**config.mk**
```make
export PLATFORM = asap7
export DESIGN_NAME = fib_seq_ctrl
export DESIGN_NICKNAME = d
export VERILOG_FILES = /design/src/rtl/fib_pkg.sv /design/src/rtl/fib_core.sv /design/src/rtl/fib_seq_ctrl.sv
export SDC_FILE = /design/constraint.sdc
export NUM_CORES = 1
export LEC_CHECK = 0
export ABC_AREA = 1
export BUFFER_PORTS_ARGS = -buffer_cell BUFx2_ASAP7_75t_R
export CAP_MARGIN = 20
export CORE_MARGIN = 2
export CORE_UTILIZATION = 25
export CORNER = BC
export DETAILED_ROUTE_END_ITERATION = 7
export SLEW_MARGIN = 10
export SYNTH_ARGS = -nofsm -noshare
export SYNTH_HDL_FRONTEND = slang
export SYNTH_HIERARCHICAL = 1
export SYNTH_MINIMUM_KEEP_SIZE = 0
export SYNTH_SLANG_ARGS = --single-unit
```
**constraint.sdc**
```tcl
# times in ps, capacitances in fF
create_clock -name clk -period 330 [get_ports clk]
set_input_delay 0 -clock clk [delete_from_list [all_inputs] [get_ports clk]]
set_output_delay 0 -clock clk [all_outputs]
set_load 1 [all_outputs]
```
**src/rtl/fib_pkg.sv**
```systemverilog
// Shared types and default sizes for the Fibonacci sequencer slice.
package fib_pkg;

  typedef enum logic [1:0] {IDLE, RUN, DONE} fib_state_t;

  localparam int FIB_WIDTH_DEF = 17;
  localparam int FIB_NW_DEF    = 5;

endpackage

```
**src/rtl/fib_core.sv**
```systemverilog
// Fibonacci stepping datapath: load sets ant/ant2 to 1, step advances one term.
// Optional per-register overflow tracking when FIB_OVF_DETECT_EN is defined.
module fib_core
  import fib_pkg::*;
#(
  parameter int WIDTH = FIB_WIDTH_DEF
) (
  input  logic             clk,
  input  logic             reset,
  input  logic             load,
  input  logic             step,
  output logic [WIDTH-1:0] ant2,
  output logic             ant2_ovf
);

  logic [WIDTH-1:0] ant_q, ant_d;
  logic [WIDTH-1:0] ant2_q, ant2_d;

`ifdef FIB_OVF_DETECT_EN
  logic             ant_ovf_q, ant_ovf_d;
  logic             ant2_ovf_q, ant2_ovf_d;
  logic [WIDTH:0]   sum;

  always_comb begin
    sum        = {1'b0, ant_q} + {1'b0, ant2_q};
    ant_d      = ant_q;
    ant2_d     = ant2_q;
    ant_ovf_d  = ant_ovf_q;
    ant2_ovf_d = ant2_ovf_q;
    if (load) begin
      ant_d      = WIDTH'(1);
      ant2_d     = WIDTH'(1);
      ant_ovf_d  = 1'b0;
      ant2_ovf_d = 1'b0;
    end else if (step) begin
      ant_d      = sum[WIDTH-1:0];
      ant2_d     = ant_q;
      // ant runs one term ahead, so its flag only reaches ant2 once that term is the result
      ant_ovf_d  = sum[WIDTH] | ant_ovf_q | ant2_ovf_q;
      ant2_ovf_d = ant_ovf_q;
    end
  end

  always_ff @(posedge clk) begin
    if (reset) begin
      ant_ovf_q  <= 1'b0;
      ant2_ovf_q <= 1'b0;
    end else begin
      ant_ovf_q  <= ant_ovf_d;
      ant2_ovf_q <= ant2_ovf_d;
    end
  end

  assign ant2_ovf = ant2_ovf_q;
`else
  always_comb begin
    ant_d  = ant_q;
    ant2_d = ant2_q;
    if (load) begin
      ant_d  = WIDTH'(1);
      ant2_d = WIDTH'(1);
    end else if (step) begin
      ant_d  = ant_q + ant2_q;
      ant2_d = ant_q;
    end
  end

  assign ant2_ovf = 1'b0;
`endif

  always_ff @(posedge clk) begin
    if (reset) begin
      ant_q  <= '0;
      ant2_q <= '0;
    end else begin
      ant_q  <= ant_d;
      ant2_q <= ant2_d;
    end
  end

  assign ant2 = ant2_q;

endmodule

```
**src/rtl/fib_seq_ctrl.sv**
```systemverilog
// Request/response controller sequencing fib_core to return F(n) mod 2^WIDTH.
// Define FIB_OVF_DETECT_EN to report results that exceeded WIDTH bits on resp_ovf.
module fib_seq_ctrl
  import fib_pkg::*;
#(
  parameter int WIDTH = FIB_WIDTH_DEF,
  parameter int NW    = FIB_NW_DEF
) (
  input  logic             clk,
  input  logic             reset,
  input  logic             req_valid,
  input  logic [NW-1:0]    req_n,
  output logic             req_ready,
  output logic             resp_valid,
  output logic [WIDTH-1:0] resp_data,
  output logic             resp_ovf,
  input  logic             resp_ready,
  output logic             busy
);

  fib_state_t       state_q, state_d;
  logic [NW-1:0]    cnt_q, cnt_d;
  logic             small_q, small_d;
  logic             small_val_q, small_val_d;
  logic             req_ready_q, req_ready_d;
  logic             resp_valid_q, resp_valid_d;
  logic             busy_q, busy_d;
  logic             core_load;
  logic             core_step;
  logic [WIDTH-1:0] core_ant2;
  logic             core_ant2_ovf;

  fib_core #(
    .WIDTH (WIDTH)
  ) u_core (
    .clk      (clk),
    .reset    (reset),
    .load     (core_load),
    .step     (core_step),
    .ant2     (core_ant2),
    .ant2_ovf (core_ant2_ovf)
  );

  always_comb begin
    state_d     = state_q;
    cnt_d       = cnt_q;
    small_d     = small_q;
    small_val_d = small_val_q;
    core_load   = 1'b0;
    core_step   = 1'b0;
    case (state_q)
      IDLE: begin
        if (req_valid && req_ready_q) begin
          if (req_n < NW'(2)) begin
            // n<=1 bypasses the datapath with a forced result
            small_d     = 1'b1;
            small_val_d = req_n[0];
            state_d     = DONE;
          end else begin
            small_d   = 1'b0;
            core_load = 1'b1;
            cnt_d     = req_n - NW'(1);
            state_d   = RUN;
          end
        end
      end
      RUN: begin
        core_step = 1'b1;
        cnt_d     = cnt_q - NW'(1);
        if (cnt_q == NW'(1)) begin
          state_d = DONE;
        end
      end
      DONE: begin
        if (resp_ready) begin
          state_d = IDLE;
        end
      end
      default: state_d = IDLE;
    endcase
    req_ready_d  = (state_d == IDLE);
    resp_valid_d = (state_d == DONE);
    busy_d       = (state_d != IDLE);
  end

  always_ff @(posedge clk) begin
    if (reset) begin
      state_q      <= IDLE;
      cnt_q        <= '0;
      small_q      <= 1'b0;
      small_val_q  <= 1'b0;
      req_ready_q  <= 1'b1;
      resp_valid_q <= 1'b0;
      busy_q       <= 1'b0;
    end else begin
      state_q      <= state_d;
      cnt_q        <= cnt_d;
      small_q      <= small_d;
      small_val_q  <= small_val_d;
      req_ready_q  <= req_ready_d;
      resp_valid_q <= resp_valid_d;
      busy_q       <= busy_d;
    end
  end

  assign req_ready  = req_ready_q;
  assign resp_valid = resp_valid_q;
  assign busy       = busy_q;
  assign resp_data  = resp_valid_q ? (small_q ? WIDTH'(small_val_q) : core_ant2) : '0;
  assign resp_ovf   = resp_valid_q && !small_q && core_ant2_ovf;

endmodule
```
**After elaboration in Yosys (flattened, before gate mapping)**

Index checks and enable logic that the tools add are counted.

- Add/sub/neg operators: 3
- Order comparisons: 1
- Equality and inequality tests: 6
- Multiplexer cells: 19
- Reduce and logical (&&, ||, !) cells: 10

Operator list:

| cell | number |
|---|---|
| $mux 17 | 2 |
| $add 17x17->17 | 1 |
| $mux 5 | 2 |
| $pmux 5 s2 | 1 |
| $sub 5x1->5 const B | 2 |
| $mux 1 | 9 |
| $mux 2 | 4 |
| $pmux 2 s3 | 1 |
| $reduce_and 3->1 | 2 |
| $reduce_bool 2->1 | 3 |
| $eq 5x1->1 const B | 1 |
| $lt 5x2->1 const B | 1 |
| $eq 2x2->1 const B | 2 |
| $logic_not 2->1 | 2 |
| $ne 2x2->1 const B | 2 |
| $eq 2x1->1 const B | 1 |
| $reduce_and 2->1 | 1 |
| $reduce_or 2->1 | 1 |
| $logic_and 1x1->1 | 1 |

- Bits in registers: 46
- Output and inout port bits: 21
- Word-level logic and storage cells: 50

**Logic depth before layout (Yosys ltp)**

Gate-level depths: netlist (run 1).

- Word-level depth: 5
- Gate-level depth with buffers: 10
- Gate-level depth less buffers: 10

**Hierarchy**

Netlist (run 1), hierarchy kept.

Modules (own cells, without submodules):

| module | times used | cells each | area each (um^2) | seq. area each (um^2) |
|---|---|---|---|---|
| fib_core | 1 | 321 | 37.514 | 9.914 |
| fib_seq_ctrl | 1 | 122 | 13.180 | 3.208 |

**Least setup slack after synthesis (run 1)**

Ideal clock, no wire load.

- Kind: reg2reg
- Start: reg, netlist name resp_valid
- End: reg u_core.ant_q[13]
- Setup time: 15.3 ps
- Data arrival time: 178.4 ps
- Setup slack: 136.3 ps
- Cell stages (with the launch flop): 8
- Path buffers: 2
- Cell sequence: DFFHQNx1 > INVx3 > NOR2x2 > BUFx2 > INVx1 > BUFx2 > AO21x1 > AOI21x1

RTL lines:

| item | RTL line | text |
|---|---|---|
| end signal: assignment | fib_core.sv:76 | `ant_q <= ant_d;` |
| end: declaration | fib_core.sv:16 | `logic [WIDTH-1:0] ant_q, ant_d;` |

==> flow_summary_export.csv, run 1 <==
group,metric,value,unit
clocking,cts.sinks,45,
critical_path,crit_fanout,38,
clocking,cts_root_buf,"BUFx4",
run,maxCapViolCount,0,
grt,grt_pass1_vias,3319,
timing,setup_violations,0,
floorplanning,start_util,25.52,%
cells_and_area,diodes,0,
timing,drv_slew,0,
cells_and_area,fillCellCount,895,
logic_synthesis,synth_area_leaders,"DFFHQNx1 26%, NAND2x1 11%, AOI21x1 9.7%",
critical_path,startpoint,"resp_valid",
floorplanning,ios,30,
timing,final_hold_viol_count,0,
clocking,clk_pin_slew,20,ps
cells_and_area,finalInstanceArea,56.95,um^2
logic_synthesis,synth.distinct_cells,34,
timing,fin_crit_sh,69.74,%
timing,finalCriticalPeriod,230.2,ps
timing,grt_setup_unrepaired,"no",
critical_path,worstPathArrival,266,ps
floorplanning,rows,52,
floorplanning,dieArea,332.7,um^2
logic_synthesis,ys_seq_area_share,25.88,%
drt,finalWirelength,980,um
cells_and_area,multiInputGateArea,32.57,um^2
timing,fin_skew,2.897,ps
timing,max_freq,4.345,GHz
critical_path,critPathBufInv,2,
power,ir_drop,0.002745,V
drt,drtIter0Drc,47,
critical_path,crit_required,366,ps
logic_synthesis,avgSynthCellArea,0.1144,um^2
clocking,cts_tree,"built",
cells_and_area,drive_gt1_share,31.13,%
placed_design,hpwl,747.4,um
critical_path,worst_path_max_delay_cell,"BUFx3",
grt,grt_usage,3.590,%
critical_path,slowest_delay,51,ps
placed_design,globalplace.congestion,0.5256,
logic_synthesis,synth_top_area_share,25.88,%
clocking,cts_buffer_depth,2,
worst_hold_path,hp-start,"req_valid",
drt,drcViolationCount,0,
drt,drtPass1Iterations,4,
critical_path,rrSetupSlack,100,ps
timing,tightest_slew,105.0,ps
clocking,cts_buffers,5,
critical_path,cp_top_family,"buffers and inverters",
critical_path,crit_chain,"INVx3 > NOR2x2 > BUFx3 > OA21x2 > OA21x2",
critical_path,timing.rr.start,"resp_valid",
cells_and_area,areaGrowthSynthToFinish,12.34,%
logic_synthesis,ys_seq_elements,45,
grt,grt_start_max_net_pins,39,
grt,grt_pass1_wl,1598,um
critical_path,path_class,"flop to flop",
power,p_per_area,11540,nW/um^2
grt,gr-total-overflow,0,
logic_synthesis,yosysMostFrequentCell,"INVx1",
logic_synthesis,postSynth.asyncResetShare,0,%
placed_design,place.port_buffers,28,
logic_synthesis,synth_nets,453,
floorplanning,die_h,18.24,um
logic_synthesis,synthTopCellsByCount,"73 x INVx1, 63 x NAND2x1, 45 x DFFHQNx1",
logic_synthesis,syn_inst,443,
drt,via_per_inst,5.879,
drt,ant_nets,0,
power,p_leak,35.89,nW
critical_path,startpoint_type,"flop",
drt,wl_per_cell,1.664,um
logic_synthesis,yosysTopAreaCell,"DFFHQNx1",
floorplanning,core-area,198.6,um^2
floorplanning,dieWidth,18.24,um
critical_path,crit_path_end_kind,"flop",
drt,vias,3463,
clocking,clkLatencyLatePin,44,ps
timing,setup_tns,0,ps
timing,slew_headroom,67.20,%
cells_and_area,register_area,13.12,um^2
logic_synthesis,yosys_warnings,33,
placed_design,place_area,54.72,um^2
logic_synthesis,syn_area,50.70,um^2
critical_path,crit_top_cell,"OA21x2",
outcome,status,"completed",
worst_hold_path,holdCritPathClass,"input pin to flop",
clocking,htree_levels,2,
cells_and_area,fin_nets,494,
logic_synthesis,synth_top_flop_cell,"DFFHQNx1",
worst min-delay path: cells and delay by family:
family,cells,cell delay [ps]
AOI/OAI and AO/OA,1,11
and+or+nand+nor,2,26
buffers and inverters,2,24
area by class of cell:
class                           instances  area share [%]
Multi-Input combinational cell        301           57.19
Tap cell                              104           5.325
Timing Repair Buffer                   51           6.605
Tie cell                                1         0.07680
Inverter                               79           6.400
Clock buffer                            7           1.229
Clock inverter                          1          0.1280
Sequential cell                        45           23.04
state kept, by name, indices dropped and copies added (netlist names):
register,cells
u_core/ant2,17
cnt_q,5
u_core/ant_q,17
state_q,1
small_q,1
busy,1
small_val_q,1
resp_valid,1
req_ready,1
layout by cell type, fill, tap and decap left out, types with 2 or more instances in the layout:
| cell | netlist | layout |
|---|---|---|
| INVx1 | 73 | 73 |
| NAND2x1 | 63 | 63 |
| BUFx2 | 16 | 49 |
| DFFHQNx1 | 45 | 45 |
| AOI21x1 | 42 | 42 |
| NOR2x1 | 35 | 35 |
| OAI21x1 | 27 | 27 |
| OA21x2 | 27 | 27 |
| XOR2x2 | 22 | 22 |
| AND3x1 | 20 | 20 |
| AO21x1 | 14 | 14 |
| OA211x2 | 12 | 12 |
| AND2x2 | 7 | 7 |
| NAND2x2 | 5 | 5 |
| BUFx4 | 0 | 5 |
| NOR2x2 | 4 | 4 |
| OR2x2 | 4 | 4 |
| XOR2x1 | 4 | 4 |
| INVx2 | 3 | 3 |
| XNOR2x2 | 3 | 3 |
| BUFx3 | 0 | 3 |
| INVx3 | 1 | 2 |
| NAND3x1 | 2 | 2 |
| XNOR2x1 | 2 | 2 |
timing repair:
| item | 4_1_cts | 5_1_grt |
|---|---|---|
| endpoints found under the setup margin | 0 | 0 |
| hold buffers | 20 | 0 |
| setup buffers | 0 | 0 |
| gates resized for setup | 0 | 0 |
| endpoints found under the hold margin | 13 | 0 |
cells by family after synthesis:
| group | Yosys count | synth area share, % |
|---|---|---|
| compound gates | 124 | 27.12 |
| flops | 45 | 25.88 |
| simple gates | 144 | 26.49 |
| xor+xnor | 31 | 9.980 |
| other cells | 1 | 0.08628 |
| fa+ha+maj | 2 | 0.6615 |
| buf+inv | 96 | 9.779 |
per-layer routing:
metal  part of all wire [%]  vias up  track usage (%)  wire length (um)
M1                        -     1466                -                 -
M2                       42     1850            7.998               409
M3                       50      128            7.389               486
M4                      7.6       19            1.381                74
M5                     0.92        0           0.5562                 9
M6                        0        0                0                 0
M7                        0        -                0                 0
power by group:
group	switching (mW)	internal [mW]	leakage (nW)
Combinational	0.139	0.112	28.0
Clock	0.0720	0.0493	0.560
Sequential	0.0386	0.246	7.31
Total	0.249	0.408	35.9
stage by stage:
step / worst slack [ps] / power, mW / cells / hold slack, ps / util (%)
after floorplan: 136.3 / 0.5164 / 443 / -5.266 / -
after global placement: 107.8 / 0.5357 / 561 / 20.51 / 27.55
after detailed placement: 103.9 / 0.5386 / 561 / 20.85 / 27.55
after CTS: 106.9 / 0.6602 / 589 / 2.800 / 28.67
after global routing: 91.12 / 0.6793 / 589 / 4.712 / 28.67
final: 99.85 / 0.6570 / 589 / 5.249 / 28.67
path summary, 6_finish.rpt:
path	endpoint	depth (start not counted)
max reg2reg	u_core/ant2[14]	5
max	u_core/ant2[14]	5
min reg2reg	small_val_q	1
min	state_q[0]	5
No activity file was read; power rests on OpenSTA's default activity.
==> run 2: changes to the inputs <==
==> constraint.sdc (replaced) <==
# times in ps, capacitances in fF
create_clock -name clk -period 230 [get_ports clk]
set_input_delay 0 -clock clk [delete_from_list [all_inputs] [get_ports clk]]
set_output_delay 0 -clock clk [all_outputs]
set_load 1 [all_outputs]
==> run 2 against run 1 <==
Against the previous run:
- flip-flop and latch count stayed put
- total power is 49% higher
- sequential share of layout area is 0.21 points lower
- critical path type unchanged
- worst setup slack worse by 70 ps
- final cell count is 0.51% higher
- largest power group unchanged
==> flow_summary_export.csv, run 2 (same netlist as run 1, synthesis figures left out) <==
group,metric,value,unit
grt,grt_pass1_wl,1647,um
power,power.switching,359.0,uW
cells_and_area,areaGrowthSynthToFinish,13.37,%
critical_path,crit_required,265,ps
timing,fin_crit_sh,86.83,%
power,p_comb_share,37.9,%
drt,wl_per_cell,1.689,um
power,p_leak,36.42,nW
cells_and_area,fin_nets,497,
critical_path,worst_path_max_delay_cell,"DFFHQNx1",
floorplanning,ios,30,
worst_hold_path,holdCritPathClass,"input pin to flop",
clocking,postCtsSetupRepairBufs,0,
floorplanning,dieArea,332.7,um^2
clocking,cts_root_buf,"BUFx4",
clocking,clk_pin_slew,19,ps
drt,wl_m2,442,um
floorplanning,dieWidth,18.24,um
floorplanning,start_util,25.52,%
grt,grt_start_max_net_pins,27,
drt,m3_length,495,um
cells_and_area,final_common_cell,"INVx1",
timing,drv_slew,0,
power,finalPower,979.3,uW
critical_path,worstPathArrival,235,ps
clocking,cts.sinks,45,
placed_design,post-place-ws,26.27,ps
clocking,cts_buffer_depth,2,
power,intPower,620.3,uW
critical_path,path_class,"flop to flop",
timing,setup_ws,30.29,ps
grt,gr-total-overflow,0,
drt,vias,3487,
placed_design,place.port_buffers,28,
timing,max_freq,5.007,GHz
critical_path,crit_path_end_kind,"flop",
grt,grt_pass1_vias,3430,
timing,tightest_slew,67.47,ps
critical_path,crit_chain,"INVx1 > FAx1 > INVx1 > NAND2x1 > AOI21x1 > AOI21x1 > INVx1 > AOI21x1 > AOI21x1 > AOI21x1",
power,ir_drop,0.003828,V
timing,slew_headroom,78.92,%
timing,finalCriticalPeriod,199.7,ps
floorplanning,die_h,18.24,um
power,swShare,36.66,%
clocking,clkLatencyLatePin,43,ps
power,p_per_area,17040,nW/um^2
drt,wl_m4,56,um
timing,final_hold_viol_count,0,
run,maxCapViolCount,0,
floorplanning,core-area,198.6,um^2
timing,grt_setup_unrepaired,"no",
drt,drcViolationCount,0,
critical_path,startpoint_type,"flop",
timing,setup_tns,0,ps
critical_path,crit_fanout,4,
power,p_clk_share,20.9,%
placed_design,hpwl,760.3,um
cells_and_area,final_cell_mix,"73 x INVx1, 63 x NAND2x1, 48 x BUFx2, 45 x DFFHQNx1, 42 x AOI21x1",
drt,ant_nets,0,
power,seq_power_share,41.2,%
clocking,cts_buffers,5,
grt,grt_usage,3.684,%
timing,setup_violations,0,
critical_path,crit_top_cell,"AOI21x1",
cells_and_area,drive_gt1_share,31.56,%
cells_and_area,diodes,0,
drt,finalWirelength,1000,um
drt,drtPass1Iterations,4,
clocking,htree_levels,2,
cells_and_area,fillCellCount,880,
clocking,cts_tree,"built",
outcome,status,"completed",
timing,fin_skew,2.254,ps
clocking,cts_hold_buf,20,
critical_path,slowest_delay,47,ps
placed_design,globalplace.congestion,0.5345,
floorplanning,rows,52,
clocking,cts_resized,0,
cells_and_area,final_core_util,28.93,%
drt,drtIter0Drc,33,
drt,via_per_inst,5.890,
## run 2: power by group through the flow
stage	Clock [mW]	Sequential, mW	Combinational, mW
2_1_floorplan	0	0.410	0.331
3_3_place_gp	0	0.415	0.359
3_5_place_dp	0	0.416	0.361
4_1_cts	0.209	0.404	0.372
5_1_grt	0.217	0.407	0.391
6_report	0.205	0.404	0.371
## run 2: final cells by class
class / instances / area [um^2] / share of cell area [%]
multi-input combinational: 301 / 32.57 / 56.67
timing repair buffer: 54 / 4.082 / 7.103
tap: 104 / 3.033 / 5.277
clock buffer: 8 / 0.9769 / 1.700
inverter: 79 / 3.645 / 6.342
sequential: 45 / 13.12 / 22.83
tie: 1 / 0.04374 / 0.07610
## run 2: metrics by stage
stage | hold slack [ps] | std cells | cell area, um^2
global placement | 20.83 | 564 | 55.04
global route | 3.399 | 592 | 57.47
detailed placement | 21.54 | 564 | 55.04
floorplan | -5.266 | 443 | 50.69
finish | 4.411 | 592 | 57.47
CTS | 2.824 | 592 | 57.47
## run 2: metal layers
metal	vias to the layer above	share of wire [%]	GRT usage, %
M7	-	0	0
M1	1473	-	-
M5	0	0.70	0.4497
M2	1905	44	8.310
M4	16	5.6	1.484
M6	0	0	0
M3	93	50	7.538
## run 2: path summary, 6_finish.rpt
check	startpoint	to	slack, ps	cells after the start
setup / recovery	u_core/ant_q[1]	u_core/ant_q[14]	30	10
hold / removal	req_valid	small_q	4	5
setup reg to reg	u_core/ant_q[1]	u_core/ant_q[14]	30	10
hold reg to reg	small_val_q	small_val_q	43	1
## run 2: critical path, delay by kind of cell (launching register included)
family	cells	cell delay, ps
compound gates	5	63
fa+ha+maj	1	27
buf+inv	3	42
flops	1	47
simple gates	1	12
==> run 3: changes to the inputs <==
--- a/config.mk
+++ b/config.mk
@@ -5,13 +5,12 @@
 export SDC_FILE = /design/constraint.sdc
 export NUM_CORES = 1
 export LEC_CHECK = 0
-export ABC_AREA = 1
-export BUFFER_PORTS_ARGS = -buffer_cell BUFx2_ASAP7_75t_R
 export CAP_MARGIN = 20
 export CORE_MARGIN = 2
 export CORE_UTILIZATION = 25
 export CORNER = BC
 export DETAILED_ROUTE_END_ITERATION = 7
+export DONT_BUFFER_PORTS = 1
 export SLEW_MARGIN = 10
 export SYNTH_ARGS = -nofsm -noshare
 export SYNTH_HDL_FRONTEND = slang
==> run 3 against run 2 <==
Against the previous run:
- worst hold slack got worse by 2.1 ps
- first-iteration DRC count increased to 2.8 times the previous value
- via count increased by 2.4%
- combinational power decreased by 16%
- global-route usage about the same
- register-to-register slack got worse by 25 ps
- flip-flop and latch count is the same
- final cell count shrank 8.1%
- critical endpoint is now u_core/ant_q[9]
- largest cell class unchanged
==> flow_summary_export.csv, run 3 <==
group,metric,value,unit
timing,grt_setup_unrepaired,"yes",
logic_synthesis,synth.distinct_cells,43,
drt,wl_per_cell,1.873,um
floorplanning,die_h,17.97,um
logic_synthesis,avgSynthCellArea,0.1239,um^2
logic_synthesis,yosys_warnings,33,
power,p_leak,41.65,nW
cells_and_area,areaGrowthSynthToFinish,15.11,%
logic_synthesis,synthTopCellsByCount,"45 x DFFHQNx1, 35 x INVx1, 30 x NAND2x1",
clocking,htree_levels,2,
cells_and_area,multiInputGateArea,31.04,um^2
timing,fin_skew,3.121,ps
worst_hold_path,holdCritPathClass,"input pin to flop",
timing,final_hold_viol_count,0,
cells_and_area,fillCellCount,857,
critical_path,worstPathArrival,263,ps
logic_synthesis,synth-simple-area-share,26.02,%
timing,worst_hold_slack,2.321,ps
drt,wl_m4,77,um
timing,drv_slew,0,
drt,via_per_inst,6.563,
placed_design,place.port_buffers,0,
grt,grt_pass1_vias,3343,
drt,drtIter0Drc,92,
logic_synthesis,synth_area_leaders,"DFFHQNx1 27%, XNOR2x2 7.6%, OA211x2 6.2%",
cells_and_area,register_area,13.21,um^2
clocking,clk_pin_slew,21,ps
floorplanning,dieWidth,17.97,um
worst_hold_path,hp-start,"req_n[0]",
logic_synthesis,synthXorXnorAreaFrac,11.56,%
timing,max_freq,4.445,GHz
logic_synthesis,synth_top_flop_cell,"DFFHQNx1",
logic_synthesis,yosysTopAreaCell,"DFFHQNx1",
critical_path,path_class,"flop to flop",
logic_synthesis,synthAdderAreaFrac,2.838,%
drt,highest_layer,"M5",
logic_synthesis,synth_comb_area_leader,"simple AND/OR/NAND/NOR gates",
logic_synthesis,syn_inst,394,
cells_and_area,final_cell_mix,"45 x BUFx3, 39 x DFFHQNx1, 32 x INVx1, 30 x NAND2x1, 29 x AND3x1",
clocking,clkLatencyLatePin,44,ps
floorplanning,ios,30,
cells_and_area,final_common_cell,"BUFx3",
logic_synthesis,synth_compound_gate_area_share,23.18,%
timing,finalCriticalPeriod,225.0,ps
logic_synthesis,synth_top_area_share,26.88,%
drt,drcViolationCount,0,
cells_and_area,fin_nets,451,
worst_hold_path,hold_depth,4,
critical_path,worst_path_max_delay_cell,"DFFHQNx2",
logic_synthesis,postSynth.asyncResetShare,0,%
run,maxCapViolCount,0,
placed_design,hpwl,753.3,um
cells_and_area,diodes,0,
worst_hold_path,hold_end,"small_val_q",
drt,m3_length,523,um
timing,setup_violations,0,
drt,wl_m2,407,um
drt,drtPass1Iterations,2,
cells_and_area,drive_gt1_share,51.58,%
critical_path,crit_required,268,ps
drt,vias,3570,
placed_design,globalplace.congestion,0.5456,
grt,grt_start_max_net_pins,24,
critical_path,startpoint_type,"flop",
floorplanning,dieArea,323.0,um^2
power,p_per_area,15840,nW/um^2
critical_path,slowest_delay,52,ps
grt,grt_pass1_wl,1588,um
clocking,cts_buffer_depth,2,
floorplanning,rows,51,
logic_synthesis,ys_seq_area_share,26.88,%
power,ir_drop,0.003645,V
clocking,cts_root_buf,"BUFx4",
critical_path,crit_path_end_kind,"flop",
critical_path,timing.rr.start,"u_core/ant2[6]",
grt,gr-total-overflow,0,
drt,ant_nets,0,
logic_synthesis,syn_area,48.81,um^2
cells_and_area,final_core_util,29.40,%
outcome,status,"completed",
critical_path,timing.rr.end,"u_core/ant_q[9]",
critical_path,crit_chain,"XNOR2x2 > OR4x1 > OA211x2 > AO21x1 > OR3x1 > NAND3x1 > AND3x2",
critical_path,crit_fanout,5,
timing,tightest_slew,64.67,ps
clocking,cts_buffers,5,
drt,finalWirelength,1019,um
timing,fin_crit_sh,97.82,%
clocking,cts_tree,"built",
critical_path,worstRegToRegCells,7,
logic_synthesis,ys_seq_elements,45,
floorplanning,core-area,191.1,um^2
grt,grt_usage,3.725,%
clocking,cts.sinks,45,
floorplanning,start_util,25.54,%
timing,slew_headroom,79.79,%
logic_synthesis,yosysMostFrequentCell,"DFFHQNx1",
critical_path,rrSetupSlack,5,ps
logic_synthesis,synth_nets,404,
[run 3: kinds of logic (layout without fill, tap and decap cells)]
group / Yosys count / after routing
flops: 45 / 45
fa+ha+maj: 10 / 10
simple gates: 138 / 138
buf+inv: 70 / 118
xor+xnor: 35 / 35
compound gates: 95 / 95
other cells: 1 / 1
[run 3: worst max-delay path: cells and delay by family, from the launching register on]
kind            cells  cell delay, ps
compound gates      2              53
simple gates        4              83
flops               1              52
xor+xnor            1              30
[run 3: worst max path at each step]
stage / startpoint / endpoint / slack, ps / cells after the start
after global placement: u_core/ant2[4] / u_core/ant_q[16] / -2 / 7
final: u_core/ant2[6] / u_core/ant_q[9] / 5 / 7
after floorplan: u_core/ant_q[0] / u_core/ant_q[16] / -5 / 9
after global routing: u_core/ant_q[0] / u_core/ant_q[10] / -1 / 9
after detailed placement: u_core/ant_q[3] / u_core/ant_q[9] / -4 / 7
after CTS: u_core/ant2[1] / u_core/ant_q[16] / 0.4 / 9
[run 3: through the flow]
stage,std cells,area (um^2),power [mW],setup TNS (ps),worst slack (ps)
floorplan,394,48.83,0.6512,-5.157,-4.703
global placement,507,52.94,0.6844,-2.409,-2.409
detailed placement,507,52.94,0.6887,-7.193,-3.517
CTS,539,55.64,0.8893,0,0.3819
global route,544,56.19,0.9164,-1.383,-1.238
finish,544,56.19,0.8900,0,5.007
[run 3: cell type report]
| type | instances | area share, % |
|---|---|---|
| Inverter | 37 | 3.010 |
| Tap cell | 102 | 5.293 |
| Clock inverter | 2 | 0.2595 |
| Clock buffer | 6 | 1.323 |
| Timing Repair Buffer | 73 | 11.29 |
| Sequential cell | 45 | 23.51 |
| Multi-Input combinational cell | 278 | 55.24 |
| Tie cell | 1 | 0.07784 |
[run 3: timing repair]
| item | in CTS | in global routing |
|---|---|---|
| endpoints found under the hold margin | 24 | 0 |
| hold buffers | 23 | 0 |
| setup endpoints to repair | 2 | 7 |
| pin swaps | 2 | 12 |
| setup buffers | 1 | 5 |
| gates resized for setup | 3 | 4 |
[run 3: routing by layer]
metal	vias to the layer above	track usage, %
M3	114	7.828
M2	1992	8.113
M6	0	0
M5	0	0.4860
M4	20	1.526
M7	-	0
M1	1444	-
[run 3: power by group]
group / internal [mW] / switching [mW]
combinational: 0.162 / 0.148
sequential: 0.346 / 0.0400
clock: 0.0865 / 0.108
total: 0.594 / 0.296
